<file path="src/rtl/fd_pkg.sv">
// Shared definitions for the fetch/decode elastic register: FSM encoding and default bubble word.
package fd_pkg;

  typedef enum logic [1:0] {
    FD_EMPTY = 2'd0,
    FD_ONE   = 2'd1,
    FD_TWO   = 2'd2
  } fd_state_e;

  localparam logic [31:0] FD_NOP_INSTR = 32'h0000_0000;

endpackage

</file>
<file path="src/rtl/fd_entry_slot.sv">
// One {instr, pc} holding register with load enable and synchronous clear (clear wins over load).
module fd_entry_slot
  import fd_pkg::*;
#(
  parameter int                 INSTR_W   = 32,
  parameter int                 PC_W      = 32,
  parameter logic [INSTR_W-1:0] NOP_INSTR = INSTR_W'(FD_NOP_INSTR)
) (
  input  logic               clk,
  input  logic               rst,
  input  logic               load,
  input  logic               clear,
  input  logic [INSTR_W-1:0] load_instr,
  input  logic [PC_W-1:0]    load_pc,
  output logic [INSTR_W-1:0] instr,
  output logic [PC_W-1:0]    pc
);

  always_ff @(posedge clk or posedge rst) begin
    if (rst) begin
      instr <= NOP_INSTR;
      pc    <= '0;
    end else if (clear) begin
      instr <= NOP_INSTR;
      pc    <= '0;
    end else if (load) begin
      instr <= load_instr;
      pc    <= load_pc;
    end
  end

endmodule

</file>
<file path="src/rtl/fetch_decode_elastic_reg.sv">
// IF/ID elastic register: 2-entry skid buffer with registered in_ready, stall and flush.
// Optional stall counter enabled by defining FD_PERF_CNT_EN.
module fetch_decode_elastic_reg
  import fd_pkg::*;
#(
  parameter int                 INSTR_W   = 32,
  parameter int                 PC_W      = 32,
  parameter logic [INSTR_W-1:0] NOP_INSTR = INSTR_W'(FD_NOP_INSTR)
`ifdef FD_PERF_CNT_EN
  ,
  parameter int                 CNT_W     = 16
`endif
) (
  input  logic               clk,
  input  logic               rst,
  input  logic               in_valid,
  output logic               in_ready,
  input  logic [INSTR_W-1:0] instr_f,
  input  logic [PC_W-1:0]    pc_plus_one_f,
  input  logic               flush,
  output logic               out_valid,
  input  logic               out_ready,
  output logic [INSTR_W-1:0] instr_d,
`ifdef FD_PERF_CNT_EN
  output logic [CNT_W-1:0]   stall_cnt,
`endif
  output logic [PC_W-1:0]    pc_plus_one_d
);

  fd_state_e          state, state_next;
  logic               accept, drain;
  logic               main_load, skid_load, main_sel_skid;
  logic [INSTR_W-1:0] main_instr, skid_instr, main_load_instr;
  logic [PC_W-1:0]    main_pc, skid_pc, main_load_pc;

  assign accept    = in_valid & in_ready;
  assign out_valid = (state != FD_EMPTY);
  assign drain     = out_valid & out_ready;

  always_ff @(posedge clk or posedge rst) begin
    if (rst) begin
      state    <= FD_EMPTY;
      in_ready <= 1'b1;
    end else begin
      state    <= state_next;
      in_ready <= (state_next != FD_TWO);
    end
  end

  // Flush overrides every transition; the same-cycle input is simply never loaded.
  always_comb begin
    state_next    = state;
    main_load     = 1'b0;
    skid_load     = 1'b0;
    main_sel_skid = 1'b0;
    if (flush) begin
      state_next = FD_EMPTY;
    end else begin
      case (state)
        FD_EMPTY: begin
          if (accept) begin
            state_next = FD_ONE;
            main_load  = 1'b1;
          end
        end
        FD_ONE: begin
          if (accept && drain) begin
            main_load = 1'b1;
          end else if (accept) begin
            state_next = FD_TWO;
            skid_load  = 1'b1;
          end else if (drain) begin
            state_next = FD_EMPTY;
          end
        end
        FD_TWO: begin
          if (drain) begin
            state_next    = FD_ONE;
            main_load     = 1'b1;
            main_sel_skid = 1'b1;
          end
        end
        default: state_next = FD_EMPTY;
      endcase
    end
  end

  assign main_load_instr = main_sel_skid ? skid_instr : instr_f;
  assign main_load_pc    = main_sel_skid ? skid_pc    : pc_plus_one_f;

  fd_entry_slot #(
    .INSTR_W   (INSTR_W),
    .PC_W      (PC_W),
    .NOP_INSTR (NOP_INSTR)
  ) u_main (
    .clk        (clk),
    .rst        (rst),
    .load       (main_load),
    .clear      (flush),
    .load_instr (main_load_instr),
    .load_pc    (main_load_pc),
    .instr      (main_instr),
    .pc         (main_pc)
  );

  fd_entry_slot #(
    .INSTR_W   (INSTR_W),
    .PC_W      (PC_W),
    .NOP_INSTR (NOP_INSTR)
  ) u_skid (
    .clk        (clk),
    .rst        (rst),
    .load       (skid_load),
    .clear      (flush),
    .load_instr (instr_f),
    .load_pc    (pc_plus_one_f),
    .instr      (skid_instr),
    .pc         (skid_pc)
  );

  // Main slot keeps its last word after draining to empty, so bubbles are forced here.
  assign instr_d       = out_valid ? main_instr : NOP_INSTR;
  assign pc_plus_one_d = out_valid ? main_pc    : '0;

`ifdef FD_PERF_CNT_EN
  function automatic logic [CNT_W-1:0] sat_inc(input logic [CNT_W-1:0] v);
    return (v == {CNT_W{1'b1}}) ? v : v + {{(CNT_W-1){1'b0}}, 1'b1};
  endfunction

  always_ff @(posedge clk or posedge rst) begin
    if (rst) begin
      stall_cnt <= '0;
    end else if (out_valid && !out_ready) begin
      stall_cnt <= sat_inc(stall_cnt);
    end
  end
`endif

endmodule

</file>
<file path="config.mk">
export PLATFORM = ihp-sg13g2
export DESIGN_NAME = fetch_decode_elastic_reg
export DESIGN_NICKNAME = d
export VERILOG_FILES = /design/src/rtl/fd_pkg.sv /design/src/rtl/fd_entry_slot.sv /design/src/rtl/fetch_decode_elastic_reg.sv
export SDC_FILE = /design/constraint.sdc
export NUM_CORES = 1
export LEC_CHECK = 0
export BUFFER_PORTS_ARGS = -buffer_cell sg13g2_buf_2
export CAP_MARGIN = 0
export CORE_ASPECT_RATIO = 0.75
export CORE_UTILIZATION = 43
export DETAILED_ROUTE_END_ITERATION = 6
export HOLD_SLACK_MARGIN = 0.02
export SYNTH_ARGS = -nofsm -noshare
export SYNTH_HDL_FRONTEND = slang
export SYNTH_HIERARCHICAL = 1
export SYNTH_SLANG_ARGS = --single-unit
export TNS_END_PERCENT = 1
</file>
<file path="constraint.sdc">
create_clock -name clk -period 2.9 [get_ports clk]
set_clock_uncertainty 0.2 [all_clocks]
set_input_delay 0.725 -clock clk [delete_from_list [all_inputs] [get_ports clk]]
set_output_delay 0.725 -clock clk [all_outputs]
set_load 0.05 [all_outputs]
</file>
==> impl_results.md, run 1 <==
* # clock sinks at 131
* Setup CP Type: flop to output port
* Layout fillers at 1779
* Commonest non-fill, non-tap cell in the layout: buf_2
* VDD IR max at 4.94 mV
* Io pins at 135
* Critical Path Fanout Max at 8
* Hold WC Path Type: flop to flop
* Fmax at 415 MHz
* FP Rows at 40
* Routability cong. at 0.532
* Mapped Area at 0.0136 mm2
* Endpoint class of the critical path: output port
* RSZ-0062 raised after global routing: false
* Post-DP HPWL at 19.2 mm
* Crit path time final at 2.41 ns
* CTS tree: done
* Postcts setup bufs at 0
* CP startpoint kind: flop
* Post-CTS Resized at 0
* Post-Synthesis Cells at 724
* Largest net degree at the start of global routing at 17
* CTS Buffer Depth at 3
* CTS root buffer: buf_8
* Final Cycle Share at 83.1%
* Number of global-route vias before repair at 5992
* Layout area overhead at 15.6%
* Family with the most delay on the worst path: buffers and inverters
* Count of final hold-check violations at 0
* Max-fanout violation count at 1
* Final wirelength at 24.7 mm
* Worst-Margin Slew at 0.269 ns
* Total GRT Usage at 7.35%
* Non-filler cells, final at 961
* Reg2Reg Capture Point: u_main/pc[12]
* Worst r2r src: state[0]
* Syn_area_per_cell at 18.8 um2
* Post-synth net total at 793
* Most frequent cells in the layout: buf_2, dfrbpq_1, nand2b_1
* Vias per cell at 5.56
* Post-CTS Hold Fix Bufs at 0
* Yosys cell types at 21
* FF-to-FF path depth at 10
* Critical path's slowest cell: buf_1
* Hold Path Cell Cnt at 2
* Max Cap Viol at 0
* Total gr overflow at 0
* I/O Buffers at 134
* DP Cell Count at 909
* Initial Util at 43.9%
* CP max stage delay at 0.23 ns
* Static leakage at 1060 nW
* H-tree depth at 5
* Worst-path cell chain: nor2_1 > buf_1 > buf_1 > buf_1 > nor2b_1 > buf_2
* Setup slack at placement at 0.521 ns
* Final worst slack at 0.489 ns
* Final net count at 1029
* Clock slew at reported path FFs at 0.02 ns
* DIE WIDTH at 241 um
* Number of detailed-route iterations in the first pass at 4
* Final ANT Viol Nets at 0
* Critical path depth at 6
* Critical Path RT at 1.98 ns
* Ys Warns at 5
* Endpoint, Worst Hold: u_main/pc[21]
* DR WL Metal3 at 12.2 mm
* Arr. time, crit path at 1.49 ns
* Final setup viols at 0
* Share of layout cells above drive strength 1 at 31.5%
* Routed via count at 5343
* Die area at 0.0456 mm2
* Mean routed wirelength per cell at 25.7 um
* Max-slew violations at 0
* Result of the run: finished with violations
* Num tapcells at 0
* Metal2 Wirelength at 12.5 mm
* Inserted Clock Buffers at 49
* Core area at 0.0311 mm2
* Wire length on Metal4 at 63 um
* Worst slew margin at 89.3%
* Worst-Skew Late Latency at 0.37 ns
* Flops & latches, synth at 131
* Final core occ at 50.8%
* DRC violations left at 0
* Antenna cell count at 0
* Setup TNS at 0 ns
* DR iter-0 viols at 155
* CP dominant cell by count: buf_1
* Buf/Inv on CP at 4
* Reg2Reg Setup Slack at 0.99 ns
* First-pass GRT wire length at 39.1 mm
* PD cells at 331 mW/mm2
* Worst Hold Launch: u_main/pc[21]
* Post-synthesis sequential area ratio at 47.0%
* Failing checks: max-fanout violations
* Die Span Y at 189 um
* Initial antenna violation count at 0
metrics by stage:
step	power [mW]	area [um2]	hold WS, ns
final	5.23	15800	0.0980
after global placement	2.94	14200	0.0929
after detailed placement	2.95	14300	0.0956
after floorplan	2.88	13600	0.0764
after global routing	5.38	15800	0.118
after CTS	5.25	15800	0.103
worst max-delay path by stage:
stage / startpoint / to / slack, ns
6_report: state[0] / instr_d[30] / 0.49
5_1_grt: state[0] / instr_d[30] / 0.28
4_1_cts: state[0] / instr_d[30] / 0.41
3_5_place_dp: in_valid / u_skid/pc[1] / 0.52
3_3_place_gp: in_valid / u_main/pc[12] / 0.56
2_1_floorplan: rst / u_main/instr[0] / 0.65
synth_stat cells (all sizes together):
master | instances | area, um2
nor2b | 67 | 608
nand2 | 128 | 929
a21oi | 131 | 1800
or2 | 1 | 9.07
a22oi | 1 | 10.8
nor2 | 2 | 14.5
and2 | 1 | 9.07
buf | 56 | 1420
nand2b | 129 | 1170
inv | 8 | 43.5
nor4 | 1 | 10.9
nor3 | 2 | 25.4
dfrbpq | 131 | 6420
nand3 | 2 | 18.1
mux2 | 64 | 1160
per-layer routing:
layer | GRT usage (%) | vias up | part of all wire [%]
Metal1 | - | 2951 | -
Metal2 | 16.7 | 2376 | 51
Metal3 | 13.0 | 16 | 49
Metal4 | 0 | 0 | 0.25
Metal5 | 0 | - | 0
power by group:
group          internal (mW)  switching, mW
sequential              2.53         0.0228
combinational          0.163          0.208
clock                   1.64          0.667
total                   4.33          0.898
worst register-to-register path: stages (launching register included):
cell and delay (ns):
dfrbpq_1 0.21, nor2_1 0.12, buf_1 0.23, a22oi_1 0.10, a21oi_1 0.17, buf_1 0.17, buf_2 0.14, buf_2 0.12
buf_1 0.15, nand2b_1 0.12, a21oi_2 0.05
flip-flops by register name, indices dropped and copies added, names as in the netlist:
name and flops:
u_main/instr 32, in_ready 1, u_main/pc 32, u_skid/pc 32
state 2, u_skid/instr 32
final cells by class:
class	count	area (um2)	area share, %
sequential	131	6420	40.7
timing repair buffer	241	2020	12.8
multi-input combinational	529	5760	36.6
clock inverter	3	16.3	0.104
clock buffer	49	1500	9.54
inverter	8	43.5	0.276
cell families after synthesis:
logic type / count (synthesis) / synth area share [%]
AO/OA/AOI/OAI: 132 / 13.3
flip-flops: 131 / 47.0
multiplexers: 64 / 8.51
buffers and inverters: 64 / 10.7
AND/OR/NAND/NOR: 333 / 20.5
Power figures use the tool's default switching activity.
==> inputs of run 2 (changes only) <==
- PLACE_DENSITY: default -> 0.67
- clock period: 2.9 -> 2 ns (I/O delays scaled with it)
==> impl_results.md, run 2 (synthesized netlist as in run 1, its figures left out) <==
* Result of the run: finished with violations
* Failing checks: max-fanout violations
* Number of global-route vias before repair at 6104 (+1.9%)
* # clock sinks at 131 (unchanged)
* Commonest non-fill, non-tap cell in the layout: buf_2
* Fmax at 527 MHz
* Total GRT Usage at 7.37% (+0.019 points)
* Setup CP Type: flop to output port
* Max Cap Viol at 0 (unchanged)
* VDD IR max at 7.34 mV (+49%)
* Share of layout cells above drive strength 1 at 35.5% (+4.0 points)
* Critical Path RT at 1.30 ns (-0.68 ns)
* Critical Path Fanout Max at 8 (unchanged)
* Net Sw Power at 1.30 mW (+44%)
* Post-CTS Hold Fix Bufs at 0 (unchanged)
* DR iter-0 viols at 200 (+29%)
* Post-DP HPWL at 19.1 mm (-0.23%)
* PD cells at 470 mW/mm2 (+42%)
* Final setup viols at 0 (unchanged)
* Reg2Reg Setup Slack at 0.43 ns (-0.56 ns)
* Postcts setup bufs at 0 (unchanged)
* Worst-Skew Late Latency at 0.38 ns (about the same)
* Worst Hold Launch: u_main/pc[20]
* Num tapcells at 0 (unchanged)
* Tot Pwr at 7.61 mW (+46%)
* Largest net degree at the start of global routing at 17 (unchanged)
* Worst Setup SP: state[0]
* Critical path's slowest cell: dfrbpq_1
* Number of detailed-route iterations in the first pass at 4 (unchanged)
* Initial Util at 43.9% (unchanged)
* H-tree depth at 5 (unchanged)
* Metal3 Track Usage GR at 13.5% (+0.46 points)
* Initial antenna violation count at 0 (unchanged)
* Clk pwr share at 43.7% (-0.4 points)
* FP Rows at 40 (unchanged)
* Final wirelength at 24.8 mm (about the same)
* Die area at 0.0456 mm2 (unchanged)
* Routability cong. at 0.512 (-3.7%)
* Die Span Y at 189 um (unchanged)
* Power share of the combinational group at 7.6% (+0.5 points)
* Hold WC Path Type: flop to flop
* Pint at 6.31 mW (+46%)
* First-pass GRT wire length at 38.9 mm (-0.35%)
* CTS Buffer Depth at 3 (unchanged)
* Mean routed wirelength per cell at 25.2 um (-2.1%)
* Io pins at 135 (unchanged)
* Worst-path cell chain: nor2_2 > buf_2 > buf_2 > nor2b_1 > buf_4
* Inserted Clock Buffers at 49 (unchanged)
* RSZ-0062 raised after global routing: true
* Clock slew at reported path FFs at 0.02 ns (about the same)
* Arr. time, crit path at 1.20 ns (-0.29 ns)
* Setup TNS at 0 ns (unchanged)
* Buf/Inv on CP at 3 (-1)
* CP dominant cell by count: buf_2
* Endpoint class of the critical path: output port
* Worst r2r src: state[0]
* Max-slew violations at 0 (unchanged)
* Crit path time final at 1.90 ns
* Layout area overhead at 18.5%
* Static leakage at 1050 nW (-1.2%)
* DIE WIDTH at 241 um (unchanged)
* Final Cycle Share at 94.9%
* Max-fanout violation count at 1 (unchanged)
* CTS tree: done
* Most frequent cells in the layout: buf_2, dfrbpq_1, nand2b_1
* Total gr overflow at 0 (unchanged)
* Worst slew margin at 89.1% (-0.16 points)
* CP max stage delay at 0.23 ns (about the same)
* Antenna cell count at 0 (unchanged)
* Family with the most delay on the worst path: buffers and inverters
* Vias per cell at 5.52 (-0.73%)
* DRC violations left at 0 (unchanged)
* Routed via count at 5420 (+1.4%)
* Top Usage Layer GRT: Metal2
* I/O Buffers at 134 (unchanged)
* Seq pwr share at 48.6% (-0.2 points)
* Final net count at 1050 (+2.0%)
* Count of final hold-check violations at 0 (unchanged)
* Metal2 Resource Use GR at 16.1% (-0.51 points)
* Core area at 0.0311 mm2 (unchanged)
* CP startpoint kind: flop
* CTS root buffer: buf_8
* Switching Fraction at 17.0% (-0.15 points)
* Worst-Margin Slew at 0.273 ns (+0.00398 ns)
* Final ANT Viol Nets at 0 (unchanged)
* GR Layer Usage Metal4 at 0% (unchanged)
## run 2: changes by cell type in the layout (fill, tap and decap cells not counted)
| cell | change |
|---|---|
| buf_1 | -23 |
| buf_2 | +29 |
| buf_4 | +6 |
| buf_8 | +9 |
| inv_1 | -1 |
| inv_2 | +1 |
| nor2_1 | -1 |
| nor2_2 | +1 |
## run 2: area by class of cell
cell class              instances  area, um2
flip-flops and latches        131       6420
clock buffers                  49       1500
multi-input cells             529       5770
fillers                      1743      14900
inverters                       8       45.4
clock inverters                 3       16.3
repair buffers                262       2420
## run 2: worst paths after layout
path / end / cells past startpoint
worst max-delay path: pc_plus_one_d[0] / 5
worst min-delay path: u_main/pc[20] / 2
worst max register to register: u_main/instr[26] / 7
worst min register to register: u_main/pc[20] / 2
max in group asynchronous: u_main/pc[0] / 4
min in group asynchronous: in_ready / 2
## run 2: worst min-delay path, delay by kind of cell (launching register included)
family | cells | cell delay, ns
flops | 1 | 0.17
simple gates | 1 | 0.04
compound gates | 1 | 0.05
## run 2: layer usage
| metal | routed length [um] | vias up |
|---|---|---|
| Metal4 | 109 | 2 |
| Metal5 | 6 | - |
| Metal1 | - | 2989 |
| Metal2 | 12400 | 2402 |
| Metal3 | 12300 | 27 |
## run 2: what timing repair did
item                                   4_1_cts  5_1_grt
setup endpoints to repair                   49       48
gates resized for setup                      3       10
endpoints found under the hold margin        0        0
pin swaps                                    0        1
## run 2: power by group through the flow
stage               Combinational, mW  Clock (mW)  Sequential, mW
floorplan                       0.458           0            3.72
global placement                0.576           0            3.73
detailed placement              0.581           0            3.72
CTS                             0.584        3.37            3.70
global route                    0.634        3.50            3.70
finish                          0.581        3.33            3.70
## run 2: through the flow
stage               std cells  setup slack (ns)  utilization (%)  cell area (um2)  hold slack [ns]
finish                    982             0.102             52.1            16200            0.103
global route              982           -0.0227             52.1            16200           0.0610
CTS                       982            0.0263             52.0            16100           0.0847
detailed placement        930            0.0796             47.0            14600           0.0978
global placement          930             0.126             47.0            14600           0.0912
floorplan                 724           -0.0288                -            13600           0.0764
==> inputs of run 3 (changes only) <==
- RECOVER_POWER: default -> 25
- REMOVE_ABC_BUFFERS: default -> 1
==> impl_results.md, run 3 (synthesized netlist as in run 1, its figures left out) <==
* Tot Pwr at 7.63 mW (+0.29%)
* CP startpoint kind: flop
* RSZ-0062 raised after global routing: false
* Max-fanout violation count at 1 (unchanged)
* FP Rows at 40 (unchanged)
* Mean routed wirelength per cell at 25.7 um (+2.1%)
* CTS root buffer: buf_8
* Max-slew violations at 0 (unchanged)
* Result of the run: finished with violations
* Commonest non-fill, non-tap cell in the layout: buf_2
* I/O Buffers at 134 (unchanged)
* Hold WC Path Type: flop to flop
* Critical Path Fanout Max at 7 (-1)
* Setup TNS at 0 ns (unchanged)
* FF-to-FF path depth at 8 (+1)
* Fmax at 533 MHz (+1.2%)
* Num tapcells at 0 (unchanged)
* Final net count at 1057 (+0.67%)
* Largest net degree at the start of global routing at 17 (unchanged)
* Final Cycle Share at 93.8% (-1.1 points)
* DR iter-0 viols at 247 (+24%)
* Routability cong. at 0.532 (+3.8%)
* Final wirelength at 25.5 mm (+2.8%)
* Core area at 0.0311 mm2 (unchanged)
* CTS Buffer Depth at 3 (unchanged)
* Max Cap Viol at 0 (unchanged)
* # clock sinks at 131 (unchanged)
* Post-DP HPWL at 19.7 mm (+3.2%)
* Die area at 0.0456 mm2 (unchanged)
* PD cells at 470 mW/mm2 (about the same)
* Layout fillers at 1770 (+1.5%)
* Worst slew margin at 88.9% (-0.21 points)
* Critical path's slowest cell: dfrbpq_2
* DRC violations left at 0 (unchanged)
* Worst-Skew Late Latency at 0.37 ns (about the same)
* Buf/Inv on CP at 4 (+1)
* Postcts setup bufs at 0 (unchanged)
* Die Span Y at 189 um (unchanged)
* Critical path depth at 6 (+1)
* Worst-path cell chain: nor2_2 > buf_8 > buf_4 > buf_1 > nor2b_1 > buf_2
* Total gr overflow at 0 (unchanged)
* Share of layout cells above drive strength 1 at 34.3% (-1.3 points)
* Final setup viols at 0 (unchanged)
* Hold Slack at 0.102 ns (-0.00101 ns)
* Number of global-route vias before repair at 6024 (-1.3%)
* Antenna cell count at 0 (unchanged)
* Final core occ at 52.3% (+0.20 points)
* Reg2Reg Setup Slack at 0.50 ns (+0.07 ns)
* CTS tree: done
* Vias per cell at 5.45 (-1.2%)
* Worst r2r src: in_ready
* Reg2Reg Capture Point: u_main/pc[17]
* Setup slack at placement at 0.0854 ns (+0.00575 ns)
* VDD IR max at 8.29 mV (+13%)
* Family with the most delay on the worst path: buffers and inverters
* First-pass GRT wire length at 40.3 mm (+3.4%)
* Critical Path RT at 1.30 ns (about the same)
* Initial Util at 43.9% (unchanged)
* Static leakage at 1040 nW (-0.91%)
* CP max stage delay at 0.20 ns (-0.03 ns)
* Worst Setup EP: instr_d[19]
* Storage element area at 0.00642 mm2 (about the same)
* Crit path time final at 1.88 ns (-0.0227 ns)
* Final ANT Viol Nets at 0 (unchanged)
* Failing checks: max-fanout violations
* DIE WIDTH at 241 um (unchanged)
* Endpoint class of the critical path: output port
* Inserted Clock Buffers at 49 (unchanged)
* Initial antenna violation count at 0 (unchanged)
* Arr. time, crit path at 1.18 ns (-0.02 ns)
* H-tree depth at 5 (unchanged)
* Final worst slack at 0.125 ns (+0.0227 ns)
* Multi-input combinational cell area at 0.00577 mm2 (unchanged)
* Clock slew at reported path FFs at 0.02 ns (about the same)
* Number of detailed-route iterations in the first pass at 4 (unchanged)
* Io pins at 135 (unchanged)
* Total GRT Usage at 7.60% (+0.24 points)
* Setup CP Type: flop to output port
* Most frequent cells in the layout: buf_2, nand2b_1, dfrbpq_1
* Worst-Margin Slew at 0.278 ns (+0.00534 ns)
* Layout area overhead at 19.0%
* Count of final hold-check violations at 0 (unchanged)
* Routed via count at 5392 (-0.52%)
* Worst Setup SP: state[0]
-- run 3: power by group --
group	internal, mW	switching (mW)
sequential	3.67	0.0317
clock	2.37	0.969
combinational	0.272	0.316
-- run 3: worst min-delay path by stage --
stage,startpoint,end,cells after the start
2_1_floorplan,u_main/pc[18],u_main/pc[18],2
3_3_place_gp,u_skid/pc[18],u_skid/pc[18],2
3_5_place_dp,u_skid/pc[18],u_skid/pc[18],2
4_1_cts,instr_f[9],u_skid/instr[9],3
5_1_grt,instr_f[15],u_skid/instr[15],3
6_report,u_main/pc[18],u_main/pc[18],2
-- run 3: area by class of cell --
| class | instances | area share [%] |
|---|---|---|
| flip-flops and latches | 131 | 39.6 |
| inverters | 8 | 0.268 |
| clock inverters | 3 | 0.101 |
| repair buffers | 269 | 15.3 |
| clock buffers | 49 | 9.27 |
| multi-input cells | 529 | 35.5 |
-- run 3: tightest hold or removal path, cell delays in order (launching register included) --
cell      delay [ns]
dfrbpq_1        0.17
nand2b_1        0.04
a21oi_1         0.05
-- run 3: metrics by stage --
| step | cells | instance area, um2 |
|---|---|---|
| 2_1_floorplan | 668 | 12200 |
| 3_3_place_gp | 936 | 14700 |
| 3_5_place_dp | 937 | 14700 |
| 4_1_cts | 989 | 16300 |
| 5_1_grt | 989 | 16200 |
| 6_report | 989 | 16200 |
-- run 3: routing by layer --
metal | track usage, % | up-vias | wire length (um)
Metal1 | - | 2996 | -
Metal4 | 0 | 0 | 44
Metal2 | 17.2 | 2386 | 12900
Metal3 | 13.5 | 10 | 12500
Metal5 | 0 | - | 0
-- run 3: repair_timing --
action	4_1_cts	5_1_grt
hold endpoints to repair	0	0
resized for setup	4	6
hold buffers	0	0
cloned	0	0
pin swaps	0	0
setup endpoints to repair	24	32
